This design was run with a modified .lib file in place of the original IHP SG13G2 PDK's. Gate delays, capacitances and power were changed (see the excerpt below), so these are not the results of the original IHP SG13G2. The PDK's .lef, .gds and wire RC files are unchanged.

[src/rtl/yarp_mem_arbiter.sv]
// Arbitrates the single memory port between instruction fetch and data load/store,
// tracks in-order outstanding IDs and steers each response back to its requester.
module yarp_mem_arbiter #(
   parameter int MAX_OUT      = 2,
   parameter int STARVE_LIMIT = 4
) (
   input  logic        clk,
   input  logic        reset,
   input  logic        if_req_i,
   input  logic [31:0] if_addr_i,
   output logic        if_gnt_o,
   output logic        if_rvalid_o,
   output logic [31:0] if_rdata_o,
   input  logic        dm_req_i,
   input  logic [31:0] dm_addr_i,
   input  logic        dm_we_i,
   input  logic [3:0]  dm_be_i,
   input  logic [31:0] dm_wdata_i,
   output logic        dm_gnt_o,
   output logic        dm_rvalid_o,
   output logic [31:0] dm_rdata_o,
   output logic        mem_req_o,
   output logic [31:0] mem_addr_o,
   output logic        mem_we_o,
   output logic [3:0]  mem_be_o,
   output logic [31:0] mem_wdata_o,
   input  logic        mem_gnt_i,
   input  logic        mem_rvalid_i,
   input  logic [31:0] mem_rdata_i,
   output logic        err_o
);

   logic [2:0] r_count;
   logic [1:0] r_wptr;
   logic [1:0] r_rptr;
   logic [3:0] r_fifo;
   logic [3:0] r_starve;
   logic       r_lock_vld;
   logic       r_lock_id;
   logic       r_err;

   logic       w_avail;
   logic       w_lock_hold;
   logic       w_retract;
   logic       w_win_dm;
   logic       w_grant;
   logic       w_head;
   logic       w_empty;
   logic       w_push;
   logic       w_pop;
   logic       w_rsp_err;

   // Capacity, lock tracking and winner selection (ID 1 = data, 0 = fetch)
   always_comb begin
      w_avail     = (r_count < 3'(MAX_OUT));
      w_lock_hold = r_lock_vld && (r_lock_id ? dm_req_i : if_req_i);
      w_retract   = r_lock_vld && !w_lock_hold;
      if (w_lock_hold) begin
         w_win_dm = r_lock_id;
      end else begin
         w_win_dm = dm_req_i && !(if_req_i && (r_starve >= 4'(STARVE_LIMIT)));
      end
      mem_req_o = w_avail && (if_req_i || dm_req_i) && !reset;
      w_grant   = mem_req_o && mem_gnt_i;
      if_gnt_o  = w_grant && !w_win_dm;
      dm_gnt_o  = w_grant && w_win_dm;
   end

   // Memory request mux: fetch is always a full-word read
   always_comb begin
      if (w_win_dm) begin
         mem_addr_o  = dm_addr_i;
         mem_we_o    = dm_we_i;
         mem_be_o    = dm_be_i;
         mem_wdata_o = dm_wdata_i;
      end else begin
         mem_addr_o  = if_addr_i;
         mem_we_o    = 1'b0;
         mem_be_o    = 4'hF;
         mem_wdata_o = 32'h0000_0000;
      end
   end

   // Response routing from the FIFO head; responses with no outstanding ID are dropped
   always_comb begin
      w_empty     = (r_count == 3'd0);
      w_head      = r_fifo[r_rptr];
      w_push      = w_grant;
      w_pop       = mem_rvalid_i && !w_empty;
      w_rsp_err   = mem_rvalid_i && w_empty;
      if_rvalid_o = w_pop && !w_head && !reset;
      dm_rvalid_o = w_pop && w_head && !reset;
      if_rdata_o  = mem_rdata_i;
      dm_rdata_o  = mem_rdata_i;
      err_o       = r_err;
   end

   // Outstanding-ID FIFO, lock, starvation counter and sticky error
   always_ff @(posedge clk or posedge reset) begin
      if (reset) begin
         r_count    <= 3'd0;
         r_wptr     <= 2'd0;
         r_rptr     <= 2'd0;
         r_fifo     <= 4'b0000;
         r_starve   <= 4'd0;
         r_lock_vld <= 1'b0;
         r_lock_id  <= 1'b0;
         r_err      <= 1'b0;
      end else begin
         if (w_push) begin
            r_fifo[r_wptr] <= w_win_dm;
            r_wptr <= (r_wptr == 2'(MAX_OUT - 1)) ? 2'd0 : r_wptr + 2'd1;
         end
         if (w_pop) begin
            r_rptr <= (r_rptr == 2'(MAX_OUT - 1)) ? 2'd0 : r_rptr + 2'd1;
         end
         case ({w_push, w_pop})
            2'b10:   r_count <= r_count + 3'd1;
            2'b01:   r_count <= r_count - 3'd1;
            default: r_count <= r_count;
         endcase

         if (mem_req_o && !mem_gnt_i) begin
            r_lock_vld <= 1'b1;
            r_lock_id  <= w_win_dm;
         end else begin
            r_lock_vld <= 1'b0;
            r_lock_id  <= 1'b0;
         end

         if (if_gnt_o) begin
            r_starve <= 4'd0;
         end else if (if_req_i && dm_gnt_o && (r_starve < 4'(STARVE_LIMIT))) begin
            r_starve <= r_starve + 4'd1;
         end else begin
            r_starve <= r_starve;
         end

         if (w_rsp_err || w_retract) begin
            r_err <= 1'b1;
         end else begin
            r_err <= r_err;
         end
      end
   end

endmodule
[config.mk]
export PLATFORM = ihp-sg13g2
export DESIGN_NAME = yarp_mem_arbiter
export DESIGN_NICKNAME = d
export VERILOG_FILES = /design/src/rtl/yarp_mem_arbiter.sv
export SDC_FILE = /design/constraint.sdc
export NUM_CORES = 1
export LEC_CHECK = 0
export ABC_AREA = 0
export BUFFER_PORTS_ARGS = -buffer_cell sg13g2_buf_2
export CORE_UTILIZATION = 35
export CTS_BUF_LIST = sg13g2_buf_4 sg13g2_buf_8
export DETAILED_ROUTE_END_ITERATION = 16
export LIB_FILES = /design/modified/sg13g2_stdcell_typ_1p20V_25C.lib
export PLACE_DENSITY = 0.85
export SETUP_SLACK_MARGIN = 0.4
export SLEW_MARGIN = 20
export SYNTH_ARGS = -nofsm -noshare
export SYNTH_HDL_FRONTEND = slang
export SYNTH_SLANG_ARGS = --single-unit
[constraint.sdc]
create_clock -name clk -period 3.1 [get_ports clk]
set_input_delay 0.62 -clock clk [delete_from_list [all_inputs] [get_ports clk]]
set_output_delay 0.62 -clock clk [all_outputs]
set_load 0.03 [all_outputs]
[ihp-sg13g2_excerpts/config.mk]
# Some lines of ihp-sg13g2/config.mk
# A value set with ?= is a default, which the design's own settings replace.
export DONT_USE_CELLS += \
sg13g2_lgcp_1 \
sg13g2_sighold \
sg13g2_slgcp_1 \
sg13g2_dfrbp_2
export IO_PLACER_V ?= Metal2
export IO_PLACER_H ?= Metal3
export CORE_MARGIN ?= 17.5
export PLACE_DENSITY ?= 0.65
export MIN_ROUTING_LAYER    ?= Metal2
export MAX_ROUTING_LAYER    ?= Metal5
[ihp-sg13g2_excerpts/tech.lef]
# Some lines of ihp-sg13g2/lef/sg13g2_tech.lef
LAYER Metal2
  TYPE ROUTING ;
  DIRECTION VERTICAL ;
  PITCH 0.48 ;
  WIDTH 0.20 ;
END Metal2
LAYER Metal3
  TYPE ROUTING ;
  DIRECTION HORIZONTAL ;
  PITCH 0.42 ;
  WIDTH 0.20 ;
END Metal3
LAYER Metal4
  TYPE ROUTING ;
  DIRECTION VERTICAL ;
  PITCH 0.48 ;
  WIDTH 0.20 ;
END Metal4
LAYER Metal5
  TYPE ROUTING ;
  DIRECTION HORIZONTAL ;
  PITCH 0.42 ;
  WIDTH 0.20 ;
END Metal5
# Some lines of ihp-sg13g2/lef/sg13g2_stdcell.lef
SITE CoreSite
  CLASS CORE ;
  SIZE 0.48 BY 3.78 ;
END CoreSite
[ihp-sg13g2_excerpts/setRC.tcl]
# Some lines of ihp-sg13g2/setRC.tcl
# Resistance in kohm and capacitance in pF, per um of wire. Final timing uses extracted values instead.
set_layer_rc -layer Metal2 -resistance 2.53519E-03 -capacitance 1.69121E-04
set_layer_rc -layer Metal3 -resistance 1.54329E-03 -capacitance 1.82832E-04
set_layer_rc -layer Metal4 -resistance 6.31424E-04 -capacitance 1.66454E-04
set_layer_rc -layer Metal5 -resistance 6.84051E-04 -capacitance 8.57431E-05
set_wire_rc -signal -resistance 2.07259E-03 -capacitance 1.73072E-04
set_wire_rc -clock -resistance 2.48603E-03 -capacitance 1.44812E-04
[ihp-sg13g2_excerpts/modified/cells.lib]
/* Modified .lib (not the original IHP SG13G2 values) */
/* An excerpt, not the whole library; the values are the modified ones that the flow read. Cells:
   for some kinds of gate, the type with the most instances after synthesis of run 1. Some cells of
   the worst setup path after synthesis of run 1 are included. Delay tables are given for some arcs
   of that path, cut to the rows and columns near its slews and loads. Of an arc's conditions, only
   those that set its delay on the path are kept. The other tables are samples, cut to their first
   index points. Everything else is left out. */
/* /design/modified/sg13g2_stdcell_typ_1p20V_25C.lib (modified) */
library (sg13g2_stdcell_typ_1p20V_25C) {
  delay_model : table_lookup;
  capacitive_load_unit (1,pf);
  leakage_power_unit : "1pW";
  time_unit : "1ns";
  voltage_unit : "1V";
  nom_voltage : 1.2;
  power_lut_template (POWER_7x7ds1) {
    variable_1 : input_transition_time;
    variable_2 : total_output_net_capacitance;
  }
  lu_table_template (TIMING_DELAY_7x7ds1) {
    variable_1 : input_net_transition;
    variable_2 : total_output_net_capacitance;
  }
  power_lut_template (passive_POWER_7x1ds1) {
    variable_1 : input_transition_time;
  }
  cell (sg13g2_a21oi_1) {
    area : 9.072;
    cell_leakage_power : 168.281;
    pin (Y) {
      direction : "output";
      function : "!((A1*A2)+B1)";
      max_capacitance : 0.3;
      timing () {
        related_pin : "B1";
        timing_sense : negative_unate;
        timing_type : combinational;
        when : "(A1 * !A2)";
        cell_rise (TIMING_DELAY_7x7ds1) {
          index_1 ("0.0186, 0.0966");
          index_2 ("0.001, 0.0234, 0.039");
          values ( \
            "0.0345164, 0.138748, 0.209399", \
            "0.0557499, 0.166233, 0.237077" \
          );
        }
      }
    }
    pin (A1) {
      direction : "input";
      capacitance : 0.0029235;
      rise_capacitance : 0.00289634;
      fall_capacitance : 0.00295066;
    }
    pin (A2) {
      direction : "input";
      capacitance : 0.00295801;
      rise_capacitance : 0.00300295;
      fall_capacitance : 0.00291307;
    }
    pin (B1) {
      direction : "input";
      capacitance : 0.00279194;
      rise_capacitance : 0.00286034;
      fall_capacitance : 0.00272356;
    }
  }
  cell (sg13g2_and2_1) {
    area : 9.072;
    cell_leakage_power : 105.96;
    pin (X) {
      direction : "output";
      function : "(A*B)";
      max_capacitance : 0.3;
      timing () {
        related_pin : "A";
        timing_sense : positive_unate;
        timing_type : combinational;
        cell_rise (TIMING_DELAY_7x7ds1) {
          index_1 ("0.0186, 0.0966");
          index_2 ("0.001, 0.0234, 0.039");
          values ( \
            "0.0411044, 0.0837508, 0.110847", \
            "0.0610621, 0.104312, 0.131361" \
          );
        }
      }
    }
    pin (A) {
      direction : "input";
      capacitance : 0.00272054;
      rise_capacitance : 0.00272248;
      fall_capacitance : 0.00271859;
    }
    pin (B) {
      direction : "input";
      capacitance : 0.00271365;
      rise_capacitance : 0.00277077;
      fall_capacitance : 0.00265653;
    }
  }
  cell (sg13g2_buf_1) {
    area : 7.2576;
    cell_leakage_power : 108.111;
    pin (X) {
      direction : "output";
      function : "A";
      max_capacitance : 0.3;
      internal_power () {
        related_pin : "A";
        rise_power (POWER_7x7ds1) {
          index_1 ("0.0186, 0.0966, 0.174");
          index_2 ("0.001, 0.0234, 0.039");
          values ( \
            "0.0068573, 0.0073493, 0.00733667", \
            "0.00653166, 0.00693493, 0.00702709", \
            "0.00657725, 0.00687308, 0.00688343" \
          );
        }
      }
    }
    pin (A) {
      direction : "input";
      capacitance : 0.00255763;
      rise_capacitance : 0.00259078;
      fall_capacitance : 0.00252448;
    }
  }
  cell (sg13g2_buf_2) {
    area : 9.072;
    pin (X) {
      direction : "output";
      function : "A";
      max_capacitance : 0.6;
      timing () {
        related_pin : "A";
        timing_sense : positive_unate;
        timing_type : combinational;
        cell_fall (TIMING_DELAY_7x7ds1) {
          index_1 ("0.0186, 0.0966");
          index_2 ("0.001, 0.0468, 0.078");
          values ( \
            "0.0634896, 0.127471, 0.164014", \
            "0.101222, 0.166555, 0.203187" \
          );
        }
      }
    }
    pin (A) {
      direction : "input";
      capacitance : 0.00295976;
      rise_capacitance : 0.00300919;
      fall_capacitance : 0.00291034;
    }
  }
  cell (sg13g2_dfrbpq_1) {
    area : 48.9888;
    cell_leakage_power : 663.671;
    pin (Q) {
      direction : "output";
      function : "IQ";
      max_capacitance : 0.3;
      timing () {
        related_pin : "CLK";
        timing_sense : non_unate;
        timing_type : rising_edge;
        cell_rise (TIMING_DELAY_7x7ds1) {
          index_1 ("0.0186, 0.0966");
          index_2 ("0.001, 0.0234");
          values ( \
            "0.151623, 0.214909", \
            "0.188067, 0.251911" \
          );
        }
      }
    }
    pin (CLK) {
      direction : "input";
      capacitance : 0.00365598;
      rise_capacitance : 0.00391954;
      fall_capacitance : 0.00334848;
      internal_power () {
        rise_power (passive_POWER_7x1ds1) {
          index_1 ("0.0186, 0.0966");
          values ( \
            "0.0107154, 0.0103407" \
          );
        }
      }
    }
    pin (D) {
      direction : "input";
      capacitance : 0.0018739;
      rise_capacitance : 0.00186058;
      fall_capacitance : 0.00188723;
    }
    pin (RESET_B) {
      direction : "input";
      capacitance : 0.00671439;
      rise_capacitance : 0.0067275;
      fall_capacitance : 0.00670346;
    }
    ff (IQ,IQN) {
      clear : "RESET_B'";
      clocked_on : "CLK";
      next_state : "D";
    }
  }
  cell (sg13g2_inv_1) {
    area : 5.4432;
    cell_leakage_power : 51.0326;
    pin (Y) {
      direction : "output";
      function : "!(A)";
      max_capacitance : 0.3;
      timing () {
        related_pin : "A";
        timing_sense : negative_unate;
        timing_type : combinational;
        cell_rise (TIMING_DELAY_7x7ds1) {
          index_1 ("0.0186, 0.0966");
          index_2 ("0.0648, 0.108, 0.18");
          values ( \
            "0.221462, 0.353985, 0.575172", \
            "0.270786, 0.403427, 0.625538" \
          );
        }
      }
    }
    pin (A) {
      direction : "input";
      capacitance : 0.00295347;
      rise_capacitance : 0.00300678;
      fall_capacitance : 0.00290018;
    }
  }
  cell (sg13g2_mux2_1) {
    area : 18.144;
    cell_leakage_power : 399.069;
    pin (X) {
      direction : "output";
      function : "(!S*A0)+(S*A1)";
      max_capacitance : 0.3;
      timing () {
        related_pin : "A0";
        timing_sense : positive_unate;
        timing_type : combinational;
        cell_rise (TIMING_DELAY_7x7ds1) {
          index_1 ("0.0186, 0.0966");
          index_2 ("0.001, 0.0234");
          values ( \
            "0.049768, 0.0942547", \
            "0.0721395, 0.116836" \
          );
        }
      }
      internal_power () {
        related_pin : "S";
        rise_power (POWER_7x7ds1) {
          index_1 ("0.0186, 0.0966");
          index_2 ("0.001, 0.0234");
          values ( \
            "0.0136152, 0.0141861", \
            "0.0134781, 0.0140201" \
          );
        }
      }
    }
    pin (A0) {
      direction : "input";
      capacitance : 0.0035591;
      rise_capacitance : 0.00361345;
      fall_capacitance : 0.00350474;
    }
    pin (A1) {
      direction : "input";
      capacitance : 0.0036923;
      rise_capacitance : 0.00374643;
      fall_capacitance : 0.00363817;
    }
    pin (S) {
      direction : "input";
      capacitance : 0.0064644;
      rise_capacitance : 0.00652364;
      fall_capacitance : 0.00640516;
    }
  }
  cell (sg13g2_nand2b_1) {
    area : 9.072;
    cell_leakage_power : 92.605;
    pin (Y) {
      direction : "output";
      function : "!(!A_N*B)";
      max_capacitance : 0.3;
    }
    pin (A_N) {
      direction : "input";
      capacitance : 0.00251124;
      rise_capacitance : 0.00254475;
      fall_capacitance : 0.00247773;
    }
    pin (B) {
      direction : "input";
      capacitance : 0.00338841;
      rise_capacitance : 0.00352096;
      fall_capacitance : 0.00325588;
    }
  }
  cell (sg13g2_nand4_1) {
    area : 10.8864;
    pin (Y) {
      direction : "output";
      function : "!(A*B*C*D)";
      max_capacitance : 0.3;
      timing () {
        related_pin : "A";
        timing_sense : negative_unate;
        timing_type : combinational;
        cell_fall (TIMING_DELAY_7x7ds1) {
          index_1 ("0.3294, 0.6408, 1.263");
          index_2 ("0.001, 0.0234");
          values ( \
            "0.0755583, 0.214066", \
            "0.0983459, 0.270436", \
            "0.131536, 0.352888" \
          );
        }
      }
    }
    pin (A) {
      direction : "input";
      capacitance : 0.00321555;
      rise_capacitance : 0.00325077;
      fall_capacitance : 0.00318033;
    }
    pin (B) {
      direction : "input";
      capacitance : 0.00337158;
      rise_capacitance : 0.00347982;
      fall_capacitance : 0.00326333;
    }
    pin (C) {
      direction : "input";
      capacitance : 0.00339256;
      rise_capacitance : 0.00351503;
      fall_capacitance : 0.00327009;
    }
    pin (D) {
      direction : "input";
      capacitance : 0.00335926;
      rise_capacitance : 0.00349582;
      fall_capacitance : 0.00322271;
    }
  }
  cell (sg13g2_nor2_1) {
    area : 7.2576;
    cell_leakage_power : 70.485;
    pin (Y) {
      direction : "output";
      function : "!(A+B)";
      max_capacitance : 0.3;
      timing () {
        related_pin : "A";
        timing_sense : negative_unate;
        timing_type : combinational;
        cell_rise (TIMING_DELAY_7x7ds1) {
          index_1 ("0.0186, 0.0966, 0.174");
          index_2 ("0.001, 0.0234, 0.039");
          values ( \
            "0.0289441, 0.119313, 0.18126", \
            "0.0452713, 0.140788, 0.202943", \
            "0.0541429, 0.159525, 0.222474" \
          );
        }
      }
    }
    pin (A) {
      direction : "input";
      capacitance : 0.00273661;
      rise_capacitance : 0.00271096;
      fall_capacitance : 0.00276226;
    }
    pin (B) {
      direction : "input";
      capacitance : 0.00262715;
      rise_capacitance : 0.00269349;
      fall_capacitance : 0.00256081;
    }
  }
  cell (sg13g2_o21ai_1) {
    area : 9.072;
    cell_leakage_power : 134.238;
    pin (Y) {
      direction : "output";
      function : "!((A1+A2)*B1)";
      max_capacitance : 0.3;
      timing () {
        related_pin : "A1";
        timing_sense : negative_unate;
        timing_type : combinational;
        cell_rise (TIMING_DELAY_7x7ds1) {
          index_1 ("0.0186, 0.0966");
          index_2 ("0.001, 0.0234");
          values ( \
            "0.0441154, 0.147594", \
            "0.0629299, 0.168981" \
          );
        }
      }
    }
    pin (A1) {
      direction : "input";
      capacitance : 0.00441673;
      rise_capacitance : 0.00453808;
      fall_capacitance : 0.00429539;
    }
    pin (A2) {
      direction : "input";
      capacitance : 0.00437619;
      rise_capacitance : 0.00462108;
      fall_capacitance : 0.00413129;
    }
    pin (B1) {
      direction : "input";
      capacitance : 0.00420462;
      rise_capacitance : 0.0043225;
      fall_capacitance : 0.00408673;
    }
  }
  cell (sg13g2_or3_1) {
    area : 12.7008;
    cell_leakage_power : 168.254;
    pin (X) {
      direction : "output";
      function : "(A+B+C)";
      max_capacitance : 0.3;
      timing () {
        related_pin : "A";
        timing_sense : positive_unate;
        timing_type : combinational;
        cell_rise (TIMING_DELAY_7x7ds1) {
          index_1 ("0.0186, 0.0966, 0.174");
          index_2 ("0.001, 0.0234");
          values ( \
            "0.0438984, 0.089894", \
            "0.0717006, 0.117964", \
            "0.0906025, 0.137609" \
          );
        }
      }
    }
    pin (A) {
      direction : "input";
      capacitance : 0.00298336;
      rise_capacitance : 0.00299553;
      fall_capacitance : 0.00297121;
    }
    pin (B) {
      direction : "input";
      capacitance : 0.00290677;
      rise_capacitance : 0.00294904;
      fall_capacitance : 0.00286451;
    }
    pin (C) {
      direction : "input";
      capacitance : 0.00276354;
      rise_capacitance : 0.0028743;
      fall_capacitance : 0.0026528;
    }
  }
  cell (sg13g2_xnor2_1) {
    area : 14.5152;
    cell_leakage_power : 192.819;
    pin (Y) {
      direction : "output";
      function : "!(A^B)";
      max_capacitance : 0.3;
      timing () {
        related_pin : "A";
        timing_sense : non_unate;
        timing_type : combinational;
        cell_rise (TIMING_DELAY_7x7ds1) {
          index_1 ("0.0186, 0.0966, 0.174");
          index_2 ("0.001, 0.0234");
          values ( \
            "0.0495005, 0.169638", \
            "0.0745634, 0.198911", \
            "0.090133, 0.224194" \
          );
        }
      }
    }
    pin (A) {
      direction : "input";
      capacitance : 0.00579044;
      rise_capacitance : 0.00582463;
      fall_capacitance : 0.00575626;
    }
    pin (B) {
      direction : "input";
      capacitance : 0.00524096;
      rise_capacitance : 0.0052629;
      fall_capacitance : 0.00521902;
    }
  }
}
(results with the modified .lib)
# Use of the excerpt's cells after synthesis of run 1

Cells by type:

| library cell     | count | area of all instances (um2) |
|---|---|---|
| buf_1            | 65    | 471.7 |
| and2_1           | 34    | 308.4 |
| mux2_1           | 32    | 580.6 |
| dfrbpq_1         | 18    | 881.8 |
| nand2b_1         | 9     | 81.6 |
| nor2_1           | 7     | 50.8 |
| inv_1            | 6     | 32.7 |
| a21oi_1          | 5     | 45.4 |
| nand4_1          | 4     | 43.5 |
| o21ai_1          | 4     | 36.3 |
| xnor2_1          | 3     | 43.5 |
| or3_1            | 1     | 12.7 |
| buf_2            | 1     | 9.1 |
| other types (16) | 40    | 615.0 |
| total            | 229   | 3213.2 |

# Cell delays on the worst setup path before layout of run 1

No wires, ideal clock.

Path kind: input-to-output
Input arrival: 0.6200 ns

Arcs:

| library cell | pins    | edge in and out | input transition (ns) | load capacitance (pF) | cell delay (ns) | arrival at the output (ns) |
|---|---|---|---|---|---|---|
| inv_1        | A -> Y  | fall -> rise    | 0.0000                | 0.1296                | 0.4084          | 1.0284 |
| nand4_1      | A -> Y  | rise -> fall    | 0.5850                | 0.0029                | 0.1084          | 1.1368 |
| buf_2        | A -> X  | fall -> fall    | 0.0891                | 0.0320                | 0.1417          | 1.2785 |
| a21oi_1      | B1 -> Y | fall -> rise    | 0.0642                | 0.0354                | 0.2093          | 1.4878 |

Arrival: 1.4878 ns
Data required time: 2.4800 ns
Setup slack: 0.9922 ns

(results with the modified .lib)
==> flow_metrics.env, run 1 <==
export IMPL_outcome="finished clean"
export IMPL_yosys_warnings=1
export IMPL_diodes=0
export IMPL_drv_slew=0
export IMPL_vdd_drop_max_v=0.00346
export IMPL_synth_compound_area_frac=0.0367
export IMPL_area_delta_synth_final_pct=35.2
export IMPL_tapCellCount=0
export IMPL_mostFrequentLayoutCells="buf_2 (182), and2_1 (34), mux2_1 (32)"
export IMPL_rsz0062_at_grt="no"
export IMPL_post_route_period_util=0.721
export IMPL_post_drt_wl_per_cell_um=28.3
export IMPL_crit_fanout=8
export IMPL_ys_seq_area_frac=0.274
export IMPL_cp_required_ps=2480
export IMPL_setup_viol=0
export IMPL_final_cell_area_mm2=0.00434
export IMPL_setup_tns_ps=0
export IMPL_worstPathArrival_ps=1620
export IMPL_overflow=0
export IMPL_die_area_mm2=0.0171
export IMPL_cts_tree="done"
export IMPL_path_clk_slew_ps=40
export IMPL_drt_initial_drc_count=172
export IMPL_drive_gt1_frac=0.543
export IMPL_routed_wl_um=10100
export IMPL_grt_max_degree=9
export IMPL_muxShareOfSynthArea=0.217
export IMPL_placed_area_mm2=0.00424
export IMPL_leakagePower_nw=307
export IMPL_crit_path_top_delay_cell="buf_1"
export IMPL_p_per_area_mw_per_mm2=268
export IMPL_ant_nets=0
export IMPL_start_kind="input port"
export IMPL_cts_hold_buf=0
export IMPL_dpl_hpwl_um=9130
export IMPL_rrSetupSlack_ps=2200
export IMPL_fmax_mhz=447
export IMPL_place_inst=350
export IMPL_cts_setup_buffers=0
export IMPL_fin_nets=496
export IMPL_start_util=0.371
export IMPL_vias_per_cell=5.20
export IMPL_grt_pass1_vias=1915
export IMPL_slew_headroom=0.895
export IMPL_hold_viol=0
export IMPL_insertion_delay_ps=200
export IMPL_drv_cap=0
export IMPL_dr_pass1_iters=4
export IMPL_ios=278
export IMPL_cts_resized=0
export IMPL_crit_chain="buf_2, nand3_1, and2_2, buf_2, buf_1, mux2_1, buf_2"
export IMPL_die_h_um=131
export IMPL_synth_xor_area_share=0.0136
export IMPL_htreeDepth=2
export IMPL_syn_num_nets=368
export IMPL_hp_class="reg -> reg"
export IMPL_critical_path_max_stage_delay_ps=270
export IMPL_ys_types=29
export IMPL_fin_crit_ps=2240
export IMPL_cts_root_buf="buf_4"
export IMPL_fin_skew_ps=2.13
export IMPL_tightest_slew_ps=263
export IMPL_synthSimpleGateAreaFrac=0.225
export IMPL_row_count=24
export IMPL_gr_usage_all_layers=0.0778
export IMPL_synth_seq_cells=18
export IMPL_syn_inst=229
export IMPL_die_x_um=131
export IMPL_clk_path_buf_depth=2
export IMPL_grt_pass1_wl_um=14500
export IMPL_syn_area_per_cell_um2=14.0
export IMPL_final_cells=357
export IMPL_layout_commonest_cell="buf_2"
export IMPL_hold_worst_slack_ps=250
export IMPL_cp_common_cell="buf_2"
export IMPL_end_kind="primary output"
export IMPL_synth_comb_area_leader="buffers and inverters"
export IMPL_drc=0
export IMPL_gp_congestion=0.603
export IMPL_numCtsBuffers=5
export IMPL_core_area_mm2=0.00867
export IMPL_syn_area_mm2=0.00321
export IMPL_drv_fanout=0
export IMPL_dr_total_vias=1856
export IMPL_cts_sinks=18
export IMPL_criticalPathCategory="in -> out"
export IMPL_portBuffers=181
export IMPL_antenna_found_initial=0
[cell usage after synthesis]
master / instances / area share
o21ai_1: 4 / 0.011
a22oi_1: 2 / 0.0068
nand3_1: 5 / 0.014
buf_16: 3 / 0.042
dfrbpq_1: 18 / 0.27
buf_8: 3 / 0.022
a221oi_1: 1 / 0.0045
inv_1: 6 / 0.010
nor2_1: 7 / 0.016
mux2_1: 32 / 0.18
and2_2: 1 / 0.0034
buf_2: 1 / 0.0028
nor4_1: 1 / 0.0034
nand2b_1: 9 / 0.025
buf_1: 65 / 0.15
buf_4: 2 / 0.0090
or2_1: 1 / 0.0028
mux4_1: 1 / 0.012
nand2_1: 6 / 0.014
xnor2_1: 3 / 0.014
or3_1: 1 / 0.0040
and4_1: 2 / 0.0090
and3_1: 1 / 0.0040
mux2_2: 4 / 0.025
and2_1: 34 / 0.096
nor2b_1: 2 / 0.0056
nand4_1: 4 / 0.014
nor3_1: 5 / 0.014
a21oi_1: 5 / 0.014
[logic make-up (layout without fill, tap and decap cells)]
logic type             Yosys count  in the layout
AO/OA/AOI/OAI                   12             12
AND/OR/NAND/NOR                 79             79
buffers and inverters           80            208
flip-flops                      18             18
multiplexers                    37             37
XOR/XNOR                         3              3
[stage by stage]
step           power [mW]  setup slack, ps  utilization
2_1_floorplan       0.915              992            -
3_3_place_gp        0.992              905        0.490
3_5_place_dp         1.01              865        0.490
4_1_cts              1.17              863        0.501
5_1_grt              1.22              779        0.501
6_report             1.16              865        0.501
[sequential cells by signal, indices dropped and copies added (netlist names)]
name	count
r_count	3
r_rptr	2
err_o	1
r_lock_id	1
r_lock_vld	1
r_wptr	2
r_fifo	4
r_starve	4
[where the power goes]
group          switching [mW]  total (mW)  internal (mW)
clock network          0.0629       0.162         0.0989
registers              0.0454       0.444          0.399
logic                   0.258       0.556          0.298
[worst max-delay path: cells and delay by family]
family,cells,cell delay [ps]
simple gates,2,200
mux,1,140
buf+inv,4,650
[path summary, 6_finish.rpt]
check | start | end | depth (start not counted)
min | err_o | err_o | 1
max reg2reg | r_count[1] | r_fifo[2] | 5
min in group asynchronous | reset | r_starve[1] | 2
max | if_req_i | mem_addr_o[26] | 7
max in group asynchronous | reset | r_lock_id | 4
min reg2reg | err_o | err_o | 1
[layer usage]
metal | routed length, µm | GRT usage | up-vias
Metal5 | 2 | 0 | -
Metal4 | 311 | 0.00657 | 2
Metal3 | 3700 | 0.102 | 74
Metal2 | 6100 | 0.220 | 812
Metal1 | - | - | 968
[layout make-up]
type / count / area (µm²)
fill: 513 / 4320
timing repair buffer: 195 / 1750
multi-input combinational: 131 / 1580
sequential: 18 / 882
clock buffer: 7 / 102
inverter: 6 / 32.7
(Power assumes the default switching activity.)
==> inputs of run 2 (changes only) <==
--- a/config.mk
+++ b/config.mk
@@ -7,11 +7,11 @@
 export LEC_CHECK = 0
 export ABC_AREA = 0
 export BUFFER_PORTS_ARGS = -buffer_cell sg13g2_buf_2
-export CORE_UTILIZATION = 35
+export CORE_UTILIZATION = 31
 export CTS_BUF_LIST = sg13g2_buf_4 sg13g2_buf_8
 export DETAILED_ROUTE_END_ITERATION = 16
 export LIB_FILES = /design/modified/sg13g2_stdcell_typ_1p20V_25C.lib
-export PLACE_DENSITY = 0.85
+export PLACE_DENSITY = 0.79
 export SETUP_SLACK_MARGIN = 0.4
 export SLEW_MARGIN = 20
 export SYNTH_ARGS = -nofsm -noshare
==> constraint.sdc (replaced) <==
create_clock -name clk -period 2 [get_ports clk]
set_input_delay 0.4 -clock clk [delete_from_list [all_inputs] [get_ports clk]]
set_output_delay 0.4 -clock clk [all_outputs]
set_load 0.03 [all_outputs]
(results with the modified .lib)
==> run 2 against run 1 <==
Cell count grew 1.4%. Routed wire length is 4.3% higher. First-iteration DRC count shrank 59%. Register-to-register slack worse by 1200 ps. Combinational power rose by 59%. Critical path type unchanged. Largest cell class unchanged. Highest routed layer is now Metal4.
==> flow_metrics.env, run 2 (synthesis gave the netlist of run 1 again) <==
export IMPL_fill_cells=615
export IMPL_tightest_slew_ps=269
export IMPL_ant_nets=0
export IMPL_grt_pass1_wl_um=15200
export IMPL_cp_required_ps=1600
export IMPL_fin_util=0.443
export IMPL_drv_fanout=0
export IMPL_criticalPathCategory="in -> out"
export IMPL_clkPwrFrac=0.139
export IMPL_htreeDepth=2
export IMPL_rsz0062_at_grt="yes"
export IMPL_path_clk_slew_ps=40
export IMPL_combPwrFrac=0.486
export IMPL_ios=278
export IMPL_fmax_mhz=646
export IMPL_final_cell_area_mm2=0.00441
export IMPL_switching_share=0.315
export IMPL_die_area_mm2=0.0187
export IMPL_fin_nets=501
export IMPL_crit_chain="buf_2, nand3_1, and2_2, buf_2, buf_4, mux2_2, buf_2"
export IMPL_p_sw_mw=0.575
export IMPL_p_per_area_mw_per_mm2=414
export IMPL_reg_top3="r_fifo (4), r_starve (4), r_count (3)"
export IMPL_hp_class="reg -> reg"
export IMPL_post_route_period_util=0.774
export IMPL_gr_usage_all_layers=0.0734
export IMPL_hold_viol=0
export IMPL_setup_tns_ps=0
export IMPL_power_mw=1.83
export IMPL_path_delay_family="buffers and inverters"
export IMPL_placed_area_mm2=0.00427
export IMPL_start_util=0.323
export IMPL_cts_tree="done"
export IMPL_area_delta_synth_final_pct=37.3
export IMPL_crit_path_top_delay_cell="buf_2"
export IMPL_dr_pass1_iters=4
export IMPL_crit_fanout=8
export IMPL_cts_root_buf="buf_4"
export IMPL_vdd_drop_max_v=0.00244
export IMPL_seq_power_share=0.376
export IMPL_setup_viol=0
export IMPL_tapCellCount=0
export IMPL_drv_cap=0
export IMPL_fin_crit_ps=1550
export IMPL_cp_common_cell="buf_2"
export IMPL_critical_path_buf_inv_count=4
export IMPL_internal_power_mw=1.25
export IMPL_dpl_hpwl_um=9410
export IMPL_cts_sinks=18
export IMPL_fin_skew_ps=6.33
export IMPL_antenna_found_initial=0
export IMPL_portBuffers=181
export IMPL_die_h_um=137
export IMPL_die_x_um=137
export IMPL_core_area_mm2=0.00995
export IMPL_routed_wl_um=10600
export IMPL_end_kind="primary output"
export IMPL_drive_gt1_frac=0.561
export IMPL_layout_setup_ws_ps=453
export IMPL_clk_path_buf_depth=2
export IMPL_vias_per_cell=5.06
export IMPL_start_kind="input port"
export IMPL_dr_total_vias=1833
export IMPL_mostFrequentLayoutCells="buf_2 (187), and2_1 (34), mux2_1 (32)"
export IMPL_grt_pass1_vias=1950
export IMPL_overflow=0
export IMPL_layout_commonest_cell="buf_2"
export IMPL_critical_path_max_stage_delay_ps=130
export IMPL_row_count=26
export IMPL_diodes=0
export IMPL_detailedPlace_worstSlack_ps=314
export IMPL_outcome="finished clean"
export IMPL_grt_max_degree=9
export IMPL_worstPathArrival_ps=1150
export IMPL_gp_congestion=0.641
export IMPL_drv_slew=0
export IMPL_drc=0
export IMPL_numCtsBuffers=5
export IMPL_insertion_delay_ps=200
export IMPL_slew_headroom=0.893
export IMPL_leakagePower_nw=384
export IMPL_drt_initial_drc_count=71
export IMPL_post_drt_wl_per_cell_um=29.1
run 2: cell count changes in the layout (fill, tap and decap cells not counted):
cell,change
buf_1,-3
buf_2,+5
buf_4,+3
inv_1,-1
inv_2,+1
run 2: routing by layer:
| layer | track usage | wire length [µm] |
|---|---|---|
| Metal5 | 0 | 0 |
| Metal4 | 0.00197 | 118 |
| Metal2 | 0.180 | 5570 |
| Metal3 | 0.119 | 4860 |
run 2: timing repair:
item / CTS / global route
hold buffers: 0 / 0
pin swaps: 1 / 0
gates resized for setup: 7 / 4
setup buffers: 1 / 0
endpoints found under the setup margin: 45 / 24
run 2: power by group through the flow:
stage / logic [mW] / registers [mW] / clock network (mW)
finish: 0.886 / 0.686 / 0.253
global route: 0.939 / 0.696 / 0.273
CTS: 0.884 / 0.685 / 0.253
detailed placement: 0.872 / 0.691 / 0
global placement: 0.859 / 0.689 / 0
floorplan: 0.745 / 0.673 / 0
run 2: layout make-up:
type | count | area, µm² | area share
clock buffers | 7 | 102 | 0.0230
repair buffers | 200 | 1810 | 0.411
multi-input cells | 131 | 1580 | 0.359
inverters | 6 | 34.5 | 0.00781
flip-flops and latches | 18 | 882 | 0.200
run 2: worst paths after layout:
| path | startpoint | endpoint | slack [ps] | cells after the start |
|---|---|---|---|---|
| max | if_req_i | mem_addr_o[31] | 450 | 7 |
| max reg2reg | r_count[2] | r_fifo[2] | 1000 | 5 |
| max in group asynchronous | reset | r_starve[0] | 970 | 4 |
| min reg2reg | err_o | err_o | 250 | 1 |
| min | err_o | err_o | 250 | 1 |
| min in group asynchronous | reset | r_rptr[0] | 690 | 3 |
run 2: through the flow:
step           instances  hold slack [ps]
2_1_floorplan        229              247
3_3_place_gp         354              238
3_5_place_dp         354              239
4_1_cts              362              252
5_1_grt              362              267
6_report             362              251
